Note: the PDK is modified. The flow below ran on ASAP7 with modified .lib files, in which the cells' delays, pin capacitances and power were randomly rescaled. The results are therefore not those of the original ASAP7. The other PDK files (.lef, .gds, wire RC) are unchanged.

--- src/rtl/tree_result_accumulator.sv ---
`timescale 1ns/1ps
`default_nettype none
// ============================================================================
// tree_result_accumulator
// Sums cfg_len adder-tree partials, rescales and saturates each sum, and queues
// the results in an output FIFO.
// Revision: 1.0
// ============================================================================
module tree_result_accumulator #(
  parameter int IN_W       = 8,
  parameter int OUT_W      = 8,
  parameter int ACC_W      = 20,
  parameter int COUNT_W    = 8,
  parameter int SHIFT_W    = 4,
  parameter int FIFO_DEPTH = 4
) (
  input  logic               clk,
  input  logic               rst_n,
  input  logic               in_valid_i,
  output logic               in_ready_o,
  input  logic [IN_W-1:0]    in_data_i,
  input  logic [COUNT_W-1:0] cfg_len_i,
  input  logic [SHIFT_W-1:0] cfg_shift_i,
  input  logic               clear_i,
  output logic               out_valid_o,
  input  logic               out_ready_i,
  output logic [OUT_W-1:0]   out_data_o,
  output logic               busy_o,
  output logic               sat_flag_o
);

  localparam int PTR_W = $clog2(FIFO_DEPTH);

  typedef enum logic [0:0] {
    IDLE  = 1'b0,
    ACCUM = 1'b1
  } state_t;

  state_t             state_q, state_d;
  logic [ACC_W-1:0]   acc_q, acc_d;
  logic [COUNT_W-1:0] count_q, count_d;
  logic [COUNT_W-1:0] len_q, len_d;
  logic [SHIFT_W-1:0] shift_q, shift_d;
  logic               sat_q, sat_d;

  logic [OUT_W-1:0]   mem_q [FIFO_DEPTH];
  logic [PTR_W-1:0]   wr_ptr_q, rd_ptr_q;
  logic [PTR_W:0]     occ_q;

  logic               full_w, empty_w, accept_w, push_w, pop_w;
  logic               last_term_w, overflow_w;
  logic [COUNT_W-1:0] eff_len_w;
  logic [SHIFT_W-1:0] eff_shift_w;
  logic [ACC_W-1:0]   sum_w, shifted_w;
  logic [OUT_W-1:0]   push_data_w;

  assign full_w     = (occ_q == (PTR_W+1)'(FIFO_DEPTH));
  assign empty_w    = (occ_q == '0);
  assign in_ready_o = rst_n & ~full_w;
  assign accept_w   = in_valid_i & in_ready_o;

  // In IDLE the live config applies to the term being accepted; afterwards
  // the latched copy governs the rest of the element.
  assign eff_len_w   = (state_q == IDLE) ? ((cfg_len_i == '0) ? COUNT_W'(1) : cfg_len_i)
                                         : len_q;
  assign eff_shift_w = (state_q == IDLE) ? cfg_shift_i : shift_q;
  assign last_term_w = (({1'b0, count_q} + (COUNT_W+1)'(1)) == {1'b0, eff_len_w});

  assign sum_w       = acc_q + ACC_W'(in_data_i);
  assign shifted_w   = sum_w >> eff_shift_w;
  assign overflow_w  = |shifted_w[ACC_W-1:OUT_W];
  assign push_data_w = overflow_w ? {OUT_W{1'b1}} : shifted_w[OUT_W-1:0];

  assign push_w = accept_w & last_term_w & ~clear_i;
  assign pop_w  = ~empty_w & out_ready_i;

  always_comb begin
    state_d = state_q;
    acc_d   = acc_q;
    count_d = count_q;
    len_d   = len_q;
    shift_d = shift_q;
    sat_d   = sat_q | (push_w & overflow_w);
    if (clear_i) begin
      state_d = IDLE;
      acc_d   = '0;
      count_d = '0;
    end else if (accept_w) begin
      if (last_term_w) begin
        state_d = IDLE;
        acc_d   = '0;
        count_d = '0;
      end else begin
        state_d = ACCUM;
        acc_d   = sum_w;
        count_d = count_q + COUNT_W'(1);
        if (state_q == IDLE) begin
          len_d   = eff_len_w;
          shift_d = eff_shift_w;
        end
      end
    end
  end

  always_ff @(posedge clk or negedge rst_n) begin
    if (!rst_n) begin
      state_q <= IDLE;
      acc_q   <= '0;
      count_q <= '0;
      len_q   <= COUNT_W'(1);
      shift_q <= '0;
      sat_q   <= 1'b0;
    end else begin
      state_q <= state_d;
      acc_q   <= acc_d;
      count_q <= count_d;
      len_q   <= len_d;
      shift_q <= shift_d;
      sat_q   <= sat_d;
    end
  end

  always_ff @(posedge clk or negedge rst_n) begin
    if (!rst_n) begin
      for (int i = 0; i < FIFO_DEPTH; i++) mem_q[i] <= '0;
      wr_ptr_q <= '0;
      rd_ptr_q <= '0;
      occ_q    <= '0;
    end else begin
      if (push_w) begin
        mem_q[wr_ptr_q] <= push_data_w;
        wr_ptr_q        <= wr_ptr_q + PTR_W'(1);
      end
      if (pop_w) rd_ptr_q <= rd_ptr_q + PTR_W'(1);
      case ({push_w, pop_w})
        2'b10:   occ_q <= occ_q + (PTR_W+1)'(1);
        2'b01:   occ_q <= occ_q - (PTR_W+1)'(1);
        default: occ_q <= occ_q;
      endcase
    end
  end

  assign out_valid_o = ~empty_w;
  assign out_data_o  = empty_w ? '0 : mem_q[rd_ptr_q];
  assign busy_o      = (count_q != '0) | ~empty_w;
  assign sat_flag_o  = sat_q;

endmodule
`default_nettype wire

--- config.mk ---
export PLATFORM = asap7
export DESIGN_NAME = tree_result_accumulator
export DESIGN_NICKNAME = d
export VERILOG_FILES = /design/src/rtl/tree_result_accumulator.sv
export SDC_FILE = /design/constraint.sdc
export NUM_CORES = 1
export LEC_CHECK = 0
export BUFFER_PORTS_ARGS = -buffer_cell BUFx2_ASAP7_75t_R
export CAP_MARGIN = 5
export CORE_MARGIN = 1.2
export CORE_UTILIZATION = 45
export CORNER = WC
export DETAILED_ROUTE_END_ITERATION = 8
export PLACE_DENSITY_LB_ADDON = 0.3
export SLEW_MARGIN = 10
export SYNTH_ARGS = -nofsm -noshare
export SYNTH_HDL_FRONTEND = slang
export SYNTH_SLANG_ARGS = --single-unit
export WC_NLDM_LIB_FILES = /design/modified/asap7sc7p5t_AO_RVT_SS_nldm_211120.lib /design/modified/asap7sc7p5t_INVBUF_RVT_SS_nldm_220122.lib /design/modified/asap7sc7p5t_OA_RVT_SS_nldm_211120.lib /design/modified/asap7sc7p5t_SIMPLE_RVT_SS_nldm_211120.lib /design/modified/asap7sc7p5t_SEQ_RVT_SS_nldm_220123.lib
--- constraint.sdc ---
# times in ps, capacitances in fF
create_clock -name clk -period 1635 [get_ports clk]
set_clock_uncertainty 20 [all_clocks]
set_input_delay 163.5 -clock clk [delete_from_list [all_inputs] [get_ports clk]]
set_output_delay 163.5 -clock clk [all_outputs]
set_load 5 [all_outputs]
--- asap7_excerpts/config.mk ---
# From asap7/config.mk (excerpt)
# A value set with ?= is a default, which the design's own settings replace.
export DONT_USE_CELLS          = *x1p*_ASAP7* *xp*_ASAP7*
export DONT_USE_CELLS          += SDF* ICG*
export PLACE_DENSITY ?= 0.60
export MIN_ROUTING_LAYER       ?= M2
export MIN_CLK_ROUTING_LAYER   ?= M4
export MAX_ROUTING_LAYER       ?= M7
--- asap7_excerpts/tech.lef ---
# From asap7/lef/asap7_tech_1x_201209.lef (excerpt)
LAYER M1
  TYPE ROUTING ;
  DIRECTION VERTICAL ;
  PITCH 0.036 ;
  WIDTH 0.018 ;
END M1
LAYER M2
  TYPE ROUTING ;
  DIRECTION HORIZONTAL ;
  WIDTH 0.018 ;
  PITCH 0.045 0.036 ;
END M2
LAYER M3
  TYPE ROUTING ;
  DIRECTION VERTICAL ;
  PITCH 0.036 ;
  WIDTH 0.018 ;
END M3
LAYER M4
  TYPE ROUTING ;
  DIRECTION HORIZONTAL ;
  PITCH 0.048 ;
  WIDTH 0.024 ;
END M4
LAYER M5
  TYPE ROUTING ;
  DIRECTION VERTICAL ;
  PITCH 0.048 ;
  WIDTH 0.024 ;
END M5
LAYER M6
  TYPE ROUTING ;
  DIRECTION HORIZONTAL ;
  PITCH 0.064 ;
  WIDTH 0.032 ;
END M6
LAYER M7
  TYPE ROUTING ;
  DIRECTION VERTICAL ;
  PITCH 0.064 ;
  WIDTH 0.032 ;
  TYPE ROUTING ;
  DIRECTION VERTICAL ;
END M7
# From asap7/lef/asap7sc7p5t_28_R_1x_220121a.lef (excerpt)
SITE asap7sc7p5t
  CLASS CORE ;
  SIZE 0.054 BY 0.270 ;
END asap7sc7p5t
--- asap7_excerpts/setRC.tcl ---
# From asap7/setRC.tcl (excerpt)
# Resistance in kohm and capacitance in fF, per um of wire. Final timing uses extracted values instead.
set_layer_rc -layer M2 -resistance 4.62311E-02 -capacitance 1.84542E-01
set_layer_rc -layer M3 -resistance 3.63251E-02 -capacitance 1.53955E-01
set_layer_rc -layer M4 -resistance 2.03083E-02 -capacitance 1.89434E-01
set_layer_rc -layer M5 -resistance 1.93005E-02 -capacitance 1.71593E-01
set_layer_rc -layer M6 -resistance 1.18619E-02 -capacitance 1.76146E-01
set_layer_rc -layer M7 -resistance 1.25311E-02 -capacitance 1.47030E-01
set_wire_rc -signal -resistance 3.23151E-02 -capacitance 1.73323E-01
set_wire_rc -clock -resistance 5.13971E-02 -capacitance 1.44549E-01
--- asap7_excerpts/modified/cells.lib ---
/* modified .lib (not the original values) */
/* An excerpt, not the whole library; the values are the modified ones that the flow read. It holds,
   for a selection of cell families, the type with the most total area after synthesis of run 1.
   Some cells of the worst setup path after synthesis of run 1 are included. Some of that path's
   arcs have their delay table, with only the index points near the path's slews and loads. Where
   several tables fit an arc's edges, the slowest sets its delay; tables that set no delay on this
   path are left out. Further tables are examples, with their first few index points only. Units and
   nominal conditions, the same in each file, are given once. Everything else is left out. */
/* /design/modified/asap7sc7p5t_AO_RVT_SS_nldm_211120.lib (modified) */
library (asap7sc7p5t_AO_RVT_SS_nldm_211120) {
  delay_model : table_lookup;
  capacitive_load_unit (1,ff);
  leakage_power_unit : "1pW";
  time_unit : "1ps";
  voltage_unit : "1V";
  input_threshold_pct_fall : 50;
  input_threshold_pct_rise : 50;
  nom_voltage : 0.63;
  output_threshold_pct_fall : 50;
  output_threshold_pct_rise : 50;
  slew_lower_threshold_pct_fall : 10;
  slew_lower_threshold_pct_rise : 10;
  slew_upper_threshold_pct_fall : 90;
  slew_upper_threshold_pct_rise : 90;
  lu_table_template (delay_template_7x7_x1) {
    variable_1 : input_net_transition;
    variable_2 : total_output_net_capacitance;
  }
  power_lut_template (power_template_7x7_x1) {
    variable_1 : input_transition_time;
    variable_2 : total_output_net_capacitance;
  }
  cell (AO21x1_ASAP7_75t_R) {
    area : 0.08748;
    leakage_power () {
      value : 606.317;
    }
    pin (Y) {
      direction : output;
      function : "(A1 * A2) + (B)";
      timing () {
        related_pin : "A1";
        timing_sense : positive_unate;
        timing_type : combinational;
        cell_fall (delay_template_7x7_x1) {
          index_1 ("10, 20, 40");
          index_2 ("2.88, 5.76, 11.52");
          values ( \
            "36.6487, 48.8642, 72.3951", \
            "39.0655, 51.2435, 74.8498", \
            "44.1267, 56.3453, 79.9441" \
          );
        }
      }
      internal_power () {
        related_pin : "B";
        when : "(!A1 * !A2)";
        rise_power (power_template_7x7_x1) {
          index_1 ("5, 10");
          index_2 ("0.72, 1.44, 2.88");
          values ( \
            "0.0767877, 0.0793067, 0.0812318", \
            "0.0745634, 0.0771799, 0.0792869" \
          );
        }
      }
    }
    pin (A1) {
      direction : input;
      capacitance : 0.560812;
    }
    pin (A2) {
      direction : input;
      capacitance : 0.575795;
    }
    pin (B) {
      direction : input;
      capacitance : 0.576764;
    }
  }
}
/* /design/modified/asap7sc7p5t_INVBUF_RVT_SS_nldm_220122.lib (modified) */
library (asap7sc7p5t_INVBUF_RVT_SS_nldm_211120) {
  lu_table_template (delay_template_7x7_x1) {
    variable_1 : input_net_transition;
    variable_2 : total_output_net_capacitance;
  }
  cell (BUFx2_ASAP7_75t_R) {
    area : 0.0729;
    leakage_power () {
      value : 1150.4;
    }
    pin (Y) {
      direction : output;
      function : "A";
    }
    pin (A) {
      direction : input;
      capacitance : 0.521695;
    }
  }
  cell (BUFx5_ASAP7_75t_R) {
    area : 0.11664;
    pin (Y) {
      direction : output;
      function : "A";
      timing () {
        related_pin : "A";
        timing_sense : positive_unate;
        timing_type : combinational;
        cell_rise (delay_template_7x7_x1) {
          index_1 ("40, 80");
          index_2 ("2.88, 5.76, 11.52");
          values ( \
            "36.4015, 40.595, 47.8482", \
            "47.1281, 51.4649, 58.8287" \
          );
        }
      }
    }
    pin (A) {
      direction : input;
      capacitance : 0.605139;
    }
  }
  cell (INVx1_ASAP7_75t_R) {
    area : 0.04374;
    leakage_power () {
      value : 289.935;
    }
    pin (Y) {
      direction : output;
      function : "!A";
      timing () {
        related_pin : "A";
        timing_sense : negative_unate;
        timing_type : combinational;
        cell_rise (delay_template_7x7_x1) {
          index_1 ("5, 10, 20");
          index_2 ("0.72, 1.44");
          values ( \
            "7.65074, 11.2599", \
            "9.01323, 12.6473", \
            "11.7117, 15.4222" \
          );
        }
      }
    }
    pin (A) {
      direction : input;
      capacitance : 0.578766;
    }
  }
}
/* /design/modified/asap7sc7p5t_OA_RVT_SS_nldm_211120.lib (modified) */
library (asap7sc7p5t_OA_RVT_SS_nldm_211120) {
  lu_table_template (delay_template_7x7_x1) {
    variable_1 : input_net_transition;
    variable_2 : total_output_net_capacitance;
  }
  power_lut_template (power_template_7x7_x1) {
    variable_1 : input_transition_time;
    variable_2 : total_output_net_capacitance;
  }
  cell (OA21x2_ASAP7_75t_R) {
    area : 0.10206;
    leakage_power () {
      value : 1372.62;
    }
    pin (Y) {
      direction : output;
      function : "(A1 * B) + (A2 * B)";
      timing () {
        related_pin : "A1";
        timing_sense : positive_unate;
        timing_type : combinational;
        cell_rise (delay_template_7x7_x1) {
          index_1 ("20, 40");
          index_2 ("1.44, 2.88");
          values ( \
            "46.0867, 53.6618", \
            "54.656, 62.2044" \
          );
        }
      }
      internal_power () {
        related_pin : "B";
        when : "(!A1 * A2)";
        rise_power (power_template_7x7_x1) {
          index_1 ("5, 10, 20");
          index_2 ("1.44, 2.88, 5.76");
          values ( \
            "0.162432, 0.169567, 0.176215", \
            "0.160159, 0.167043, 0.173806", \
            "0.156321, 0.162554, 0.169308" \
          );
        }
      }
    }
    pin (A1) {
      direction : input;
      capacitance : 0.538655;
    }
    pin (A2) {
      direction : input;
      capacitance : 0.57007;
    }
    pin (B) {
      direction : input;
      capacitance : 0.558188;
    }
  }
}
/* /design/modified/asap7sc7p5t_SIMPLE_RVT_SS_nldm_211120.lib (modified) */
library (asap7sc7p5t_SIMPLE_RVT_SS_nldm_211120) {
  lu_table_template (delay_template_7x7_x1) {
    variable_1 : input_net_transition;
    variable_2 : total_output_net_capacitance;
  }
  cell (AND2x2_ASAP7_75t_R) {
    area : 0.08748;
    leakage_power () {
      value : 1287.32;
    }
    pin (Y) {
      direction : output;
      function : "(A * B)";
      timing () {
        related_pin : "B";
        timing_sense : positive_unate;
        timing_type : combinational;
        cell_fall (delay_template_7x7_x1) {
          index_1 ("5, 10, 20");
          index_2 ("1.44, 2.88");
          values ( \
            "40.1567, 46.8018", \
            "42.4881, 49.1196", \
            "47.5291, 54.1573" \
          );
        }
      }
    }
    pin (A) {
      direction : input;
      capacitance : 0.474346;
    }
    pin (B) {
      direction : input;
      capacitance : 0.519811;
    }
  }
  cell (FAx1_ASAP7_75t_R) {
    area : 0.20412;
    leakage_power () {
      value : 1494.52;
    }
    pin (CON) {
      direction : output;
      function : "(!A * !B) + (!A * !CI) + (!B * !CI)";
      timing () {
        related_pin : "CI";
        timing_sense : negative_unate;
        timing_type : combinational;
        when : "(!A * B)";
        cell_rise (delay_template_7x7_x1) {
          index_1 ("10, 20, 40");
          index_2 ("2.88, 5.76");
          values ( \
            "76.3283, 125.467", \
            "80.0564, 129.139", \
            "88.2936, 137.195" \
          );
        }
      }
    }
    pin (SN) {
      direction : output;
      function : "(A * B * !CI) + (A * !B * CI) + (!A * B * CI) + (!A * !B * !CI)";
    }
    pin (A) {
      direction : input;
      capacitance : 1.79912;
    }
    pin (B) {
      direction : input;
      capacitance : 1.96855;
    }
    pin (CI) {
      direction : input;
      capacitance : 1.49383;
    }
  }
  cell (NAND2x1_ASAP7_75t_R) {
    area : 0.08748;
    leakage_power () {
      value : 346.766;
    }
    pin (Y) {
      direction : output;
      function : "(!A) + (!B)";
      timing () {
        related_pin : "A";
        timing_sense : negative_unate;
        timing_type : combinational;
        cell_rise (delay_template_7x7_x1) {
          index_1 ("20, 40, 80");
          index_2 ("1.44, 2.88, 5.76");
          values ( \
            "33.4107, 45.9274, 70.6692", \
            "43.2821, 56.0161, 80.2692", \
            "58.5465, 74.91, 100.665" \
          );
        }
      }
    }
    pin (A) {
      direction : input;
      capacitance : 0.924899;
    }
    pin (B) {
      direction : input;
      capacitance : 0.924444;
    }
  }
  cell (NOR2x1_ASAP7_75t_R) {
    area : 0.08748;
    leakage_power () {
      value : 973.822;
    }
    pin (Y) {
      direction : output;
      function : "(!A * !B)";
      timing () {
        related_pin : "A";
        timing_sense : negative_unate;
        timing_type : combinational;
        cell_rise (delay_template_7x7_x1) {
          index_1 ("5, 10");
          index_2 ("0.72, 1.44");
          values ( \
            "10.7374, 14.318", \
            "11.9941, 15.6013" \
          );
        }
      }
    }
    pin (A) {
      direction : input;
      capacitance : 1.00602;
    }
    pin (B) {
      direction : input;
      capacitance : 1.02255;
    }
  }
  cell (OR2x2_ASAP7_75t_R) {
    area : 0.08748;
    leakage_power () {
      value : 1049.92;
    }
    pin (Y) {
      direction : output;
      function : "(A) + (B)";
      timing () {
        related_pin : "A";
        timing_sense : positive_unate;
        timing_type : combinational;
        cell_rise (delay_template_7x7_x1) {
          index_1 ("5, 10");
          index_2 ("1.44, 2.88");
          values ( \
            "27.5649, 33.1718", \
            "29.5547, 35.1564" \
          );
        }
      }
    }
    pin (A) {
      direction : input;
      capacitance : 0.548719;
    }
    pin (B) {
      direction : input;
      capacitance : 0.564712;
    }
  }
  cell (TIEHIx1_ASAP7_75t_R) {
    area : 0.04374;
    leakage_power () {
      value : 0.54169;
    }
    pin (H) {
      direction : output;
      function : "1";
    }
  }
  cell (XNOR2x2_ASAP7_75t_R) {
    area : 0.16038;
    leakage_power () {
      value : 1771.18;
    }
    pin (Y) {
      direction : output;
      function : "(A * B) + (!A * !B)";
    }
    pin (A) {
      direction : input;
      capacitance : 0.929257;
    }
    pin (B) {
      direction : input;
      capacitance : 0.884555;
    }
  }
  cell (XOR2x2_ASAP7_75t_R) {
    area : 0.16038;
    pin (Y) {
      direction : output;
      function : "(A * !B) + (!A * B)";
      timing () {
        related_pin : "B";
        timing_sense : positive_unate;
        timing_type : combinational;
        when : "!A";
        cell_rise (delay_template_7x7_x1) {
          index_1 ("40, 80, 160");
          index_2 ("1.44, 2.88");
          values ( \
            "55.473, 63.3787", \
            "66.4506, 74.5112", \
            "82.6278, 91.1451" \
          );
        }
      }
    }
    pin (A) {
      direction : input;
      capacitance : 0.872673;
    }
    pin (B) {
      direction : input;
      capacitance : 0.928191;
    }
  }
}
/* /design/modified/asap7sc7p5t_SEQ_RVT_SS_nldm_220123.lib (modified) */
library (asap7sc7p5t_SEQ_RVT_SS_nldm_220123) {
  lu_table_template (delay_template_7x7) {
    variable_1 : input_net_transition;
    variable_2 : total_output_net_capacitance;
  }
  power_lut_template (passive_power_template_7x1) {
    variable_1 : input_transition_time;
  }
  cell (DFFASRHQNx1_ASAP7_75t_R) {
    area : 0.37908;
    leakage_power () {
      value : 2682.94;
    }
    pin (QN) {
      direction : output;
      function : "IQN";
      timing () {
        related_pin : "CLK";
        timing_sense : non_unate;
        timing_type : rising_edge;
        cell_rise (delay_template_7x7) {
          index_1 ("5, 10, 20");
          index_2 ("0.72, 1.44, 2.88");
          values ( \
            "63.3453, 70.1752, 81.5005", \
            "64.8926, 71.7348, 83.0568", \
            "68.016, 74.8647, 86.1882" \
          );
        }
      }
    }
    pin (CLK) {
      direction : input;
      capacitance : 0.425302;
      internal_power () {
        when : "(!D * !RESETN * !SETN * !QN)";
        rise_power (passive_power_template_7x1) {
          index_1 ("5, 10");
          values ( \
            "0.229249, 0.227552" \
          );
        }
      }
    }
    pin (D) {
      direction : input;
      capacitance : 0.517255;
    }
    pin (RESETN) {
      direction : input;
      capacitance : 0.689944;
    }
    pin (SETN) {
      direction : input;
      capacitance : 1.00588;
    }
    ff (IQN,IQNN) {
      clear : "!SETN";
      clocked_on : "CLK";
      next_state : "!D";
      preset : "!RESETN";
    }
  }
}
Results with the modified .lib:
# After elaboration in Yosys (flattened, before gate mapping)
# Index checks and enable logic that the tools add are counted.
dict set report word_totals {
  register_bits 81
  latchBits 0
  ram_bits 0
  romBits 0
  in_bits 25
  output_inout_bits 12
  word_cells 72
  memories 0
}
dict set report op_classes {
  addsub 7
  mul 0
  div_mod_pow 0
  magnitude_cmp 3
  eq_ne 4
  n_shift 1
  mux 21
  n_bitwise 15
  reduce_logical 8
}
# operator count
set ops {}
lappend ops {{$mux 8} 10}
lappend ops {{$mux 20} 3}
lappend ops {{$bwmux 32} 1}
lappend ops {{$add 20x8->20} 1}
lappend ops {{$shr 20x4->20} 1}
lappend ops {{$bmux 8 s2} 1}
lappend ops {{$demux 8 s2} 1}
lappend ops {{$reduce_or 12->1} 1}
lappend ops {{$add 8x1->9 const B} 1}
lappend ops {{$eq 9x8->1} 1}
lappend ops {{$add 8x1->8 const B} 1}
lappend ops {{$logic_not 8->1} 1}
lappend ops {{$reduce_bool 8->1} 1}
lappend ops {{$and 1x1->1} 6}
lappend ops {{$ge 3x3->1 const B} 2}
lappend ops {{$not 2->3} 2}
lappend ops {{$pmux 3 s2} 1}
lappend ops {{$not 1->1} 5}
lappend ops {{$add 2x1->2 const B} 2}
lappend ops {{$mux 4} 1}
lappend ops {{$reduce_and 4->1} 1}
lappend ops {{$reduce_bool 2->1} 2}
lappend ops {{$add 3x1->3 const B} 1}
lappend ops {{$eq 3x3->1 const B} 1}
lappend ops {{other kinds (8)} 11}

# Longest topological paths before layout
# Gate-level depths: netlist of run 1.
dict set report logic_depth {
  ltp_word 8
  mapped_depth 15
  ltp_nobuf 13
}

# Worst setup path after synthesis of run 1
# OpenSTA, ideal clock, no wires.
dict set report synth_path {
  kind {input port to flip-flop}
  from {input in_data_i[0]}
  to {register mem_q[24] in the netlist's numbering}
  setup_ps 29.7
  arrival_time_ps 898.5
  required_ps 1585.3
  setup_slack_ps 686.8
  path_stages 13
  n_path_buf 1
  cell_sequence {AND2x2 FAx1 OAI22x1 OA21x2 AO21x1 NAND2x1 XOR2x2 OA22x2 OA21x2 OA31x2 OA31x2 BUFx5 OA21x2}
}
dict set report synth_between {
  elab_chain_cells 5
}
# item line_no
set synth_rtl {}
lappend synth_rtl {{from (decl)} 21} ;# input logic [IN_W-1:0] in_data_i,
lappend synth_rtl {{$add 20x8->20 *} 69} ;# assign sum_w = acc_q + ACC_W'(in_data_i);
lappend synth_rtl {{$shr 20x4->20 *} 70} ;# assign shifted_w = sum_w >> eff_shift_w;
lappend synth_rtl {{$reduce_or 12->1} 71} ;# assign overflow_w = |shifted_w[ACC_W-1:OUT_W];
lappend synth_rtl {{$mux 8 *} 72} ;# assign push_data_w = overflow_w ? {OUT_W{1'b1}} : shifted_w[OUT_W-1:0];
lappend synth_rtl {{$bwmux 32 *} 131} ;# mem_q[wr_ptr_q] <= push_data_w;
lappend synth_rtl {{to (signal, indexed assignment)} 131}
lappend synth_rtl {{to (decl)} 46} ;# logic [OUT_W-1:0] mem_q [FIFO_DEPTH];
# Mark *: on every way between the ends. The rest lies on a longest branch, timed or not.
# A chain may end at the register's enable or synchronous reset.

# Final worst setup path of run 1
dict set report layout_path {
  from {register acc_q[0]}
  to {register mem_q[19] in the netlist's numbering}
}
dict set report layout_between {
  elab_chain_cells 5
}
# item line_no
set layout_rtl {}
lappend layout_rtl {{from (decl)} 40} ;# logic [ACC_W-1:0] acc_q, acc_d;
lappend layout_rtl {{from (signal assigned)} 108} ;# acc_q <= '0;
lappend layout_rtl {{from (signal assigned)} 115} ;# acc_q <= acc_d;
lappend layout_rtl {{$add 20x8->20 *} 69}
lappend layout_rtl {{$shr 20x4->20 *} 70}
lappend layout_rtl {{$reduce_or 12->1} 71}
lappend layout_rtl {{$mux 8 *} 72}
lappend layout_rtl {{$bwmux 32 *} 131}
# Marked as above.

# Cells and area after synthesis of run 1, for the excerpt's cell types
# cell_type count area_um2
set synth_cell_usage {}
lappend synth_cell_usage {DFFASRHQNx1 81 30.705}
lappend synth_cell_usage {OA21x2 63 6.430}
lappend synth_cell_usage {AO21x1 63 5.511}
lappend synth_cell_usage {NAND2x1 63 5.511}
lappend synth_cell_usage {OR2x2 55 4.811}
lappend synth_cell_usage {XNOR2x2 27 4.330}
lappend synth_cell_usage {AND2x2 35 3.062}
lappend synth_cell_usage {BUFx2 36 2.624}
lappend synth_cell_usage {NOR2x1 30 2.624}
lappend synth_cell_usage {INVx1 58 2.537}
lappend synth_cell_usage {XOR2x2 6 0.962}
lappend synth_cell_usage {BUFx5 3 0.350}
lappend synth_cell_usage {FAx1 1 0.204}
lappend synth_cell_usage {TIEHIx1 1 0.044}
lappend synth_cell_usage {{other types (28)} 205 24.961}
lappend synth_cell_usage {{all cells} 727 94.668}

# Cell delays on the worst setup path before layout of run 1
# OpenSTA, ideal clock, no wires.
dict set report synth_launch {
  kind {input port to flip-flop}
  input_arrival_ps 163.5
}
# cell_type pins edges input_transition_ps fanout output_load_fF arc_delay_ps
set synth_arcs {}
lappend synth_arcs {AND2x2 {B -> Y} {fall -> fall} 0.0 1 1.49 38.1}
lappend synth_arcs {FAx1 {CI -> CON} {fall -> rise} 22.2 3 3.07 84.3}
lappend synth_arcs {OAI22x1 {A2 -> Y} {rise -> fall} 156.0 3 1.64 62.8}
lappend synth_arcs {OA21x2 {A2 -> Y} {fall -> fall} 71.0 3 2.55 76.9}
lappend synth_arcs {AO21x1 {A1 -> Y} {fall -> fall} 32.7 8 4.89 50.8}
lappend synth_arcs {NAND2x1 {A -> Y} {fall -> rise} 46.1 4 3.10 60.8}
lappend synth_arcs {XOR2x2 {B -> Y} {rise -> rise} 79.0 2 0.98 63.6}
lappend synth_arcs {OA22x2 {B1 -> Y} {rise -> rise} 24.3 2 0.94 46.2}
lappend synth_arcs {OA21x2 {B -> Y} {rise -> rise} 22.1 2 1.60 47.7}
lappend synth_arcs {OA31x2 {A3 -> Y} {rise -> rise} 26.9 1 0.86 53.1}
lappend synth_arcs {OA31x2 {A2 -> Y} {rise -> rise} 23.3 6 3.42 67.0}
lappend synth_arcs {BUFx5 {A -> Y} {rise -> rise} 46.0 10 5.34 41.6}
lappend synth_arcs {OA21x2 {A1 -> Y} {rise -> rise} 22.1 1 0.52 42.1}
dict set report synth_path_end {
  arrival_time_ps 898.5
  required_ps 1585.3
  setup_slack_ps 686.8
}

Results with the modified .lib:
==> impl_metrics.py, run 1 <==
metrics = {
    "worst_setup_path": {
        "crit_start": "acc_q[0]$_DFFE_PN0P_",
        "ff2ff_setup_slack_ps": 580,
        "worstPathRequired_ps": 1671,
        "reg2reg_to": "mem_q[19]$_DFFE_PN0P_",
        "r2r-start": "acc_q[0]$_DFFE_PN0P_",
        "crit_type": "reg2reg",
        "worstPathMaxFanout": 33,
        "worst_setup_path_end_kind": "flop",
        "r2r_cells": 13,
        "cp.arrival_ps": 1091,
        "startpoint_type": "flop",
    },
    "timing": {
        "finalHoldViolations": 0,
        "rsz0062_at_grt": "false",
        "worst_pin_slew_ps": 233.0,
        "setup_tns_ps": 0,
        "setup_violations": 0,
        "clock.fmax_ghz": 0.9480,
        "max-slew-margin-rel_pct": 27.17,
        "drv_slew": 0,
        "finalCritPeriodShare_pct": 64.51,
        "fin_crit_ps": 1055,
    },
    "worst_hold_path": {
        "min_path_cells": 1,
        "min_from": "acc_q[1]$_DFFE_PN0P_",
        "hp-class": "reg2reg",
        "hold_path_end": "acc_q[1]$_DFFE_PN0P_",
    },
    "drt": {
        "wl_m2_um": 746,
        "drt-initial-drc-count": 250,
        "ant_nets": 0,
        "avgRoutedWirePerCell_um": 1.982,
        "wl_m3_um": 908,
        "vias_per_cell": 7.362,
        "wl_mm": 1.839,
        "drcViolationCount": 0,
        "first_pass_iters": 4,
        "m4WireLength_um": 145,
        "vias": 6832,
        "top_layer": "M5",
    },
    "power_and_ir_drop": {
        "p_clk_share_pct": 15.1,
        "switching_power_uw": 76.87,
        "p_int_uw": 110.7,
        "power_frac_comb_pct": 53.6,
        "peakVddDrop_mv": 0.6690,
        "pwr-share-seq_pct": 31.3,
        "power_density_nw_per_um2": 1834,
        "p_leak_nw": 576.5,
        "p_sw_share_pct": 40.86,
    },
    "cts": {
        "clk_latency_ps": 84,
        "numCtsBuffers": 9,
        "cts_tree": "built",
        "cts-root-buf": "BUFx4",
        "ctsHoldBuffers": 0,
        "cts_num_sinks": 81,
        "path_clk_slew_ps": 34,
        "cts-htree-levels": 3,
        "clockBufferDepth": 2,
        "cts.repair.resized": 0,
        "cts_setup_buffers": 0,
    },
    "synthesis": {
        "synth_flop_cell": "DFFASRHQNx1",
        "ys_ff_latch": 81,
        "async_reset_ff_share_pct": 100.0,
        "syn_area_per_cell_um2": 0.1302,
        "ys_seq_area_share_pct": 32.43,
        "synthCells": 727,
        "synth_area_um2": 94.67,
        "yosys_warnings": 1,
        "ys_types": 42,
    },
    "grt": {
        "grt_start_max_net_pins": 47,
        "grt.total_usage_pct": 7.921,
        "grt_pass1_vias": 6069,
        "grt_pass1_wl_mm": 2.963,
        "grt-ovfl-total": 0,
    },
    "placed_design": {
        "place_hpwl_mm": 1.397,
        "placed_cell_area_um2": 100.8,
        "dp_cells": 912,
        "gp_congestion": 0.5607,
        "port_buffers": 36,
    },
    "floorplanning": {
        "ios": 37,
        "rows": 53,
        "die_w_um": 16.90,
        "start_util_pct": 45.88,
        "die_y_um": 16.90,
        "core-area_um2": 206.3,
        "die-area_um2": 285.7,
    },
    "cells_and_area": {
        "multiInputGateArea_um2": 57.65,
        "fillers": 1105,
        "diodes": 0,
        "drive_gt1_share_pct": 35.89,
        "final_nets": 843,
        "area_growth_pct": 8.394,
        "design_area_um2": 102.6,
        "layout.cells.non_filler": 928,
        "final-seq-area_um2": 30.71,
    },
    "job": {
        "cap_violations": 0,
    },
    "run_status": {
        "status": "completed",
    },
}
## final cells by class
| type | count | area share, % |
|---|---|---|
| well taps | 106 | 3.012 |
| repair buffers | 44 | 3.154 |
| inverters | 58 | 2.472 |
| clock buffers | 11 | 1.165 |
| clock inverters | 5 | 0.6394 |
| multi-input cells | 542 | 56.18 |
| tie cells | 81 | 3.453 |
| flip-flops and latches | 81 | 29.92 |
## worst max-delay path by stage
stage | to | slack (ps) | cells after the start
3_5_place_dp | mem_q[31]$_DFFE_PN0P_ | 500 | 13
2_1_floorplan | mem_q[24]$_DFFE_PN0P_ | 687 | 13
5_1_grt | mem_q[31]$_DFFE_PN0P_ | 544 | 13
6_report | mem_q[19]$_DFFE_PN0P_ | 580 | 13
4_1_cts | mem_q[31]$_DFFE_PN0P_ | 585 | 13
3_3_place_gp | mem_q[20]$_DFFE_PN0P_ | 504 | 13
## routing by layer
layer  global-route usage, %  vias up
M1                         -     2657
M2                     19.46     3819
M3                     15.71      321
M4                     1.458       35
M5                     1.913        0
M6                         0        0
M7                         0        -
## Yosys cell counts, drive strengths merged, types with 3 or more instances
master     instances  share of area (%)
OR2               55                5.1
OR4               10                1.1
AO21              63                5.8
OA22               5               0.77
AND5               3               0.37
INV               58                2.7
AO221             13                2.0
OR3               24                2.2
AO222              3               0.55
AO211              3               0.74
AO32              14                1.7
OAI22              9                1.4
NAND2             66                6.3
OA21              63                6.8
XNOR2             27                4.6
AND2              35                3.2
BUF               45                3.9
OA31               3               0.69
AO22               8                1.1
AOI21              7               0.86
OA211             26                3.2
AND4              12                1.3
AND3              21                1.9
OAI21             22                2.7
NOR2              30                2.8
XOR2               7                1.2
DFFASRHQN         81                 32
## critical path, stage by stage, from the launching register on
cell and delay [ps]:
DFFASRHQNx1 88, INVx1 18, AND2x2 49, FAx1 91, OAI22x1 68, OA21x2 80
AOI21x1 79, OR3x1 72, XNOR2x2 67, AO21x1 36, OA21x2 52, OA31x2 55
OA31x2 151, OA21x2 94
## registers in the layout (all words and copies together) (netlist names)
| register | flops |
|---|---|
| rd_ptr_q | 2 |
| state_q | 1 |
| len_q | 8 |
| acc_q | 20 |
| mem_q | 32 |
| wr_ptr_q | 2 |
| sat_flag_o | 1 |
| occ_q | 3 |
| shift_q | 4 |
| count_q | 8 |
## stage by stage
step                worst slack (ps)  utilization [%]  power, mW  hold WS, ps
floorplan                      686.8                -     0.1492        55.53
global placement               504.1            48.84     0.1606        57.72
detailed placement             499.7            48.84     0.1611        58.26
CTS                            585.1            49.74     0.1891        57.72
global route                   543.5            49.74     0.1957        62.03
finish                         580.2            49.74     0.1882        57.62
## power by group through the flow
| stage | clock, mW | combinational, mW | sequential, mW |
|---|---|---|---|
| finish | 0.0285 | 0.101 | 0.0588 |
| global route | 0.0303 | 0.106 | 0.0597 |
| CTS | 0.0289 | 0.101 | 0.0589 |
| detailed placement | 0 | 0.101 | 0.0599 |
| global placement | 0 | 0.101 | 0.0598 |
| floorplan | 0 | 0.0925 | 0.0567 |
## cells by family after synthesis
logic type	synth area share (%)
fa+ha+maj	0.2156
xor+xnor	5.775
flops	32.43
buf+inv	6.623
compound gates	29.97
other cells	0.04620
simple gates	24.93
## cells in the final DEF (no fill, tap or decap), types with 10 or more instances in the layout
cell type    count
DFFASRHQNx1     81
TIEHIx1         81
NAND2x1         63
OA21x2          63
AO21x1          63
INVx1           58
OR2x2           55
BUFx2           43
AND2x2          35
NOR2x1          30
XNOR2x2         27
OA211x2         26
OR3x1           24
OAI21x1         22
AND3x1          21
AO32x1          14
AO221x1         13
OR4x1           10
AND4x1          10
Power figures use the tool's default switching activity.
==> run 2, diff against run 1 <==
Clock period 1635 ps to 845 ps, I/O delays scaled along.
Results with the modified .lib:
==> impl_metrics.py, run 2 (synthesis results as in run 1) <==
metrics = {
    "run_status": {
        "status": "completed",
    },
    "drt": {
        "first_pass_iters": 4,
        "avgRoutedWirePerCell_um": 1.971,
        "drcViolationCount": 0,
        "vias_per_cell": 7.260,
        "vias": 7071,
        "ant_nets": 0,
        "wl_mm": 1.920,
        "drt-initial-drc-count": 193,
    },
    "worst_setup_path": {
        "worstPathRequired_ps": 902,
        "cpPeakStageDelay_ps": 83,
        "critical_path.n_buffers_inverters": 5,
        "crit_type": "reg2reg",
        "cp_cell_sequence": "INVx1, AND2x4, FAx1, BUFx2, AOI21x1, OA21x2, AOI21x1, BUFx6f, OR3x1, BUFx2, AO33x2, AO221x1, OR3x1, AO22x1, OA31x2, BUFx3, OA22x2",
        "cp.arrival_ps": 883,
        "worst_setup_path_end_kind": "flop",
        "r2r-start": "acc_q[0]$_DFFE_PN0P_",
        "crit_family": "compound AO/OA/AOI/OAI gates",
        "ff2ff_setup_slack_ps": 19,
        "reg2reg_to": "sat_flag_o$_DFF_PN0_",
        "critPathSlowestCell": "DFFASRHQNx1",
        "startpoint_type": "flop",
        "r2r_cells": 17,
        "worstPathMaxFanout": 13,
    },
    "cells_and_area": {
        "multiInputGateArea_um2": 57.91,
        "largest_reg_flops": 32,
        "fillers": 1125,
        "area_growth_pct": 12.58,
        "drive_gt1_share_pct": 39.86,
        "top_register": "mem_q",
        "diodes": 0,
        "final_nets": 889,
        "reg_top3": "mem_q (32), acc_q (20)",
        "final-seq-area_um2": 30.71,
        "final_cell_mix": "81 x DFFASRHQNx1, 81 x TIEHIx1, 81 x BUFx2, 63 x OA21x2, 62 x AO21x1",
        "layout.cells.non_filler": 974,
        "final_util_pct": 51.66,
    },
    "timing": {
        "finalCritPeriodShare_pct": 97.74,
        "finalHoldViolations": 0,
        "setup_slack_ps": 19.07,
        "max-slew-margin-rel_pct": 27.72,
        "drv_slew": 0,
        "setup_violations": 0,
        "clock.fmax_ghz": 1.211,
        "rsz0062_at_grt": "false",
        "fin_crit_ps": 825.9,
        "worst_pin_slew_ps": 231.3,
    },
    "worst_hold_path": {
        "hold_path_end": "len_q[6]$_DFFE_PN0P_",
        "min_path_cells": 2,
        "hp-class": "in2reg",
        "min_from": "cfg_len_i[6]",
    },
    "cts": {
        "path_clk_slew_ps": 38,
        "cts_tree": "built",
        "numCtsBuffers": 9,
        "clk_latency_ps": 85,
        "cts-htree-levels": 3,
        "cts_num_sinks": 81,
        "clockBufferDepth": 2,
        "cts-root-buf": "BUFx4",
    },
    "grt": {
        "grt_pass1_wl_mm": 3.093,
        "grt.total_usage_pct": 8.298,
        "grt-ovfl-total": 0,
        "grt_start_max_net_pins": 82,
        "grt_pass1_vias": 6391,
    },
    "floorplanning": {
        "ios": 37,
        "rows": 53,
        "die_w_um": 16.90,
        "die-area_um2": 285.7,
        "core-area_um2": 206.3,
        "die_y_um": 16.90,
        "start_util_pct": 45.88,
    },
    "placed_design": {
        "gp_congestion": 0.6021,
        "place_hpwl_mm": 1.482,
        "port_buffers": 36,
        "pre_cts_slack_ps": 7.526,
        "dp_cells": 951,
    },
    "power_and_ir_drop": {
        "power_density_nw_per_um2": 3486,
        "p_leak_nw": 627.1,
        "peakVddDrop_mv": 1.164,
    },
    "job": {
        "cap_violations": 0,
    },
}
==> run 2: cell count changes in the layout (fill, tap and decap cells not counted), sizes merged <==
cell and delta:
BUF +45, INV +1
==> run 2: report_power, final <==
group / switching [mW] / total, mW / internal (mW)
sequential: 0.0152 / 0.110 / 0.0945
combinational: 0.104 / 0.205 / 0.101
clock: 0.0341 / 0.0565 / 0.0224
==> run 2: metal layers <==
metal	GRT usage, %	up-vias	routed length (µm)
M5	2.113	0	40
M3	16.95	368	965
M2	19.82	3915	758
M1	-	2749	-
M4	1.389	39	155
M6	0	0	0
M7	0	-	0
==> run 2: worst max path at each step <==
stage | from | to | cells past startpoint
after floorplan | acc_q[0]$_DFFE_PN0P_ | mem_q[0]$_DFFE_PN0P_ | 14
after global placement | cfg_len_i[3] | mem_q[9]$_DFFE_PN0P_ | 13
after detailed placement | cfg_len_i[3] | mem_q[8]$_DFFE_PN0P_ | 13
after CTS | count_q[1]$_DFFE_PN0P_ | mem_q[8]$_DFFE_PN0P_ | 12
after global routing | count_q[1]$_DFFE_PN0P_ | mem_q[8]$_DFFE_PN0P_ | 13
final | acc_q[0]$_DFFE_PN0P_ | sat_flag_o$_DFF_PN0_ | 17
==> run 2: metrics by stage <==
stage | setup TNS, ps | area, µm² | hold WS [ps] | total power, mW
after floorplan | -280.9 | 98.52 | 28.51 | 0.2890
after global placement | 0 | 104.2 | 57.73 | 0.3159
after detailed placement | 0 | 104.2 | 58.29 | 0.3169
after CTS | 0 | 106.1 | 0.1804 | 0.3725
after global routing | 0 | 106.6 | 2.639 | 0.3857
final | 0 | 106.6 | 6.046 | 0.3715
==> run 2: worst reg2reg max path, stage by stage, from the launching register on <==
cell,delay [ps]
DFFASRHQNx1,83
INVx1,20
AND2x4,44
FAx1,46
BUFx2,45
AOI21x1,21
OA21x2,60
AOI21x1,21
BUFx6f,34
OR3x1,56
BUFx2,31
AO33x2,53
AO221x1,49
OR3x1,48
AO22x1,36
OA31x2,54
BUFx3,40
OA22x2,59
==> run 2: final cells by class <==
class	count	area share (%)
tie cells	81	3.324
inverters	58	2.380
clock inverters	6	0.7524
flip-flops and latches	81	28.81
repair buffers	90	6.471
clock buffers	10	1.026
multi-input cells	542	54.34
well taps	106	2.900
==> run 2: timing repair <==
action                                 4_1_cts  5_1_grt
setup buffers                                0        0
setup endpoints to repair                    0       30
hold buffers                                 0        7
endpoints found under the hold margin        0        7
resized for setup                            0        1
==> run 3, diff against run 2 <==
Settings changed: CELL_PAD_IN_SITES_DETAIL_PLACEMENT set to 1, CELL_PAD_IN_SITES_GLOBAL_PLACEMENT set to 1.
Results with the modified .lib:
==> impl_metrics.py, run 3 (synthesis results as in run 1) <==
metrics = {
    "grt": {
        "grt.total_usage_pct": 9.440,
        "grt_pass1_vias": 7056,
        "grt_start_max_net_pins": 66,
        "grt-ovfl-total": 0,
        "grt_pass1_wl_mm": 3.526,
    },
    "cts": {
        "path_clk_slew_ps": 42,
        "numCtsBuffers": 9,
        "cts_tree": "built",
        "clk_latency_ps": 87,
        "cts_num_sinks": 81,
        "cts-htree-levels": 3,
        "cts-root-buf": "BUFx4",
        "clockBufferDepth": 2,
    },
    "power_and_ir_drop": {
        "pwr-share-seq_pct": 28.9,
        "power_frac_comb_pct": 55.9,
        "switching_power_uw": 159.9,
        "p_clk_share_pct": 15.2,
        "p_leak_nw": 643.6,
        "p_int_uw": 219.7,
        "p_sw_share_pct": 42.06,
        "peakVddDrop_mv": 1.520,
        "power_density_nw_per_um2": 3511,
    },
    "floorplanning": {
        "die_w_um": 16.90,
        "die-area_um2": 285.7,
        "core-area_um2": 206.3,
        "die_y_um": 16.90,
        "start_util_pct": 45.88,
        "ios": 37,
        "rows": 53,
    },
    "cells_and_area": {
        "largest_reg_flops": 32,
        "final-seq-area_um2": 30.71,
        "diodes": 0,
        "top_register": "mem_q",
        "design_area_um2": 108.3,
        "fillers": 1466,
        "multiInputGateArea_um2": 57.98,
        "final_cell_mix": "91 x BUFx2, 81 x DFFASRHQNx1, 81 x TIEHIx1, 63 x OA21x2, 61 x AO21x1",
        "final_nets": 904,
        "drive_gt1_share_pct": 41.00,
        "final_common_cell": "BUFx2",
        "layout.cells.non_filler": 989,
        "area_growth_pct": 14.39,
        "reg_top3": "mem_q (32), acc_q (20)",
    },
    "worst_setup_path": {
        "crit_type": "reg2reg",
        "worstPathMaxFanout": 11,
        "cp.arrival_ps": 895,
        "worst_setup_path_end_kind": "flop",
        "startpoint_type": "flop",
        "crit_start": "acc_q[0]$_DFFE_PN0P_",
        "r2r-start": "acc_q[0]$_DFFE_PN0P_",
        "worstPathRequired_ps": 902,
    },
    "drt": {
        "vias": 7425,
        "drt-initial-drc-count": 191,
        "ant_nets": 0,
        "first_pass_iters": 4,
        "drcViolationCount": 0,
        "avgRoutedWirePerCell_um": 2.252,
        "vias_per_cell": 7.508,
        "wl_mm": 2.227,
    },
    "timing": {
        "rsz0062_at_grt": "true",
        "finalHoldViolations": 0,
        "setup_violations": 0,
        "fin_crit_ps": 838.4,
        "max-slew-margin-rel_pct": 29.53,
        "clock.fmax_ghz": 1.193,
        "finalCritPeriodShare_pct": 99.22,
        "drv_slew": 0,
        "worst_pin_slew_ps": 225.5,
    },
    "worst_hold_path": {
        "min_from": "cfg_len_i[2]",
        "hp-class": "in2reg",
    },
    "run_status": {
        "status": "completed",
    },
    "placed_design": {
        "place_hpwl_mm": 1.683,
        "dp_cells": 951,
        "placed_cell_area_um2": 104.1,
        "gp_congestion": 0.5690,
        "port_buffers": 36,
    },
    "job": {
        "cap_violations": 0,
    },
}
[run 3: changes by cell type in the layout (fill, tap and decap cells not counted)]
cell          before  now
AND2x2            34   33
AND2x4             1    2
AO21x1            62   61
AO21x2             1    2
BUFx2             81   91
BUFx3              5    8
BUFx5              1    2
BUFx6f             3    4
BUFx8              1    0
CKINVDCx5p33       1    2
CKINVDCx6p67       0    1
INVx3              1    2
INVx4              1    0
INVx5              2    1
[run 3: final cells by class]
cell class	count	area share [%]
timing repair buffer	105	7.527
clock inverter	7	1.252
multi-input combinational	542	53.55
sequential	81	28.36
inverter	58	2.343
tie	81	3.272
clock buffer	9	0.8483
tap	106	2.854
[run 3: path summary, 6_finish.rpt]
kind	cells past startpoint	end	slack, ps
worst min register to register	1	acc_q[1]$_DFFE_PN0P_	62
worst max register to register	16	mem_q[2]$_DFFE_PN0P_	7
worst min-delay path	2	len_q[2]$_DFFE_PN0P_	6
worst max-delay path	16	mem_q[2]$_DFFE_PN0P_	7
max in group asynchronous	4	len_q[0]$_DFFE_PN1P_	611
min in group asynchronous	3	acc_q[11]$_DFFE_PN0P_	22
[run 3: metal layers]
layer	up-vias	track usage (%)	routed length, µm
M7	-	0	0
M1	2780	-	-
M3	338	20.66	1181
M4	28	1.650	145
M2	4277	21.48	862
M6	0	0	0
M5	2	1.670	37
[run 3: through the flow]
stage,setup slack (ps),util [%],hold WS (ps),setup TNS [ps],power [mW]
after floorplan,-9.365,-,28.51,-280.9,0.2890
after global placement,2.068,50.46,58.35,0,0.3167
after detailed placement,-6.957,50.46,61.01,-89.57,0.3202
after CTS,0.1947,51.63,0.6133,0,0.3773
after global routing,-11.98,52.48,0.1723,-240.0,0.3947
final,6.566,52.48,5.721,0,0.3802
[run 3: what timing repair did]
action,4_1_cts,5_1_grt
hold buffers,1,6
pin swaps,1,6
setup endpoints to repair,23,33
cloned,0,2
setup buffers,0,13
hold endpoints to repair,16,7
resized for setup,1,10
[run 3: critical path, stage by stage (launching register included)]
cell and delay (ps):
DFFASRHQNx1 79, INVx1 18, AND2x4 44, FAx1 65, BUFx3 46, AOI21x1 14, OA21x2 62, AO21x2 51
BUFx2 37, AO21x2 40, AO33x2 51, AO21x1 33, OR3x1 48, OA31x2 58, OA31x2 70, BUFx6f 39
OA21x2 50
[run 3: power by group through the flow]
stage	Clock (mW)	Combinational (mW)	Sequential (mW)
final	0.0579	0.212	0.110
after global routing	0.0619	0.222	0.111
after CTS	0.0589	0.208	0.110
after detailed placement	0	0.208	0.113
after global placement	0	0.205	0.112
after floorplan	0	0.179	0.110
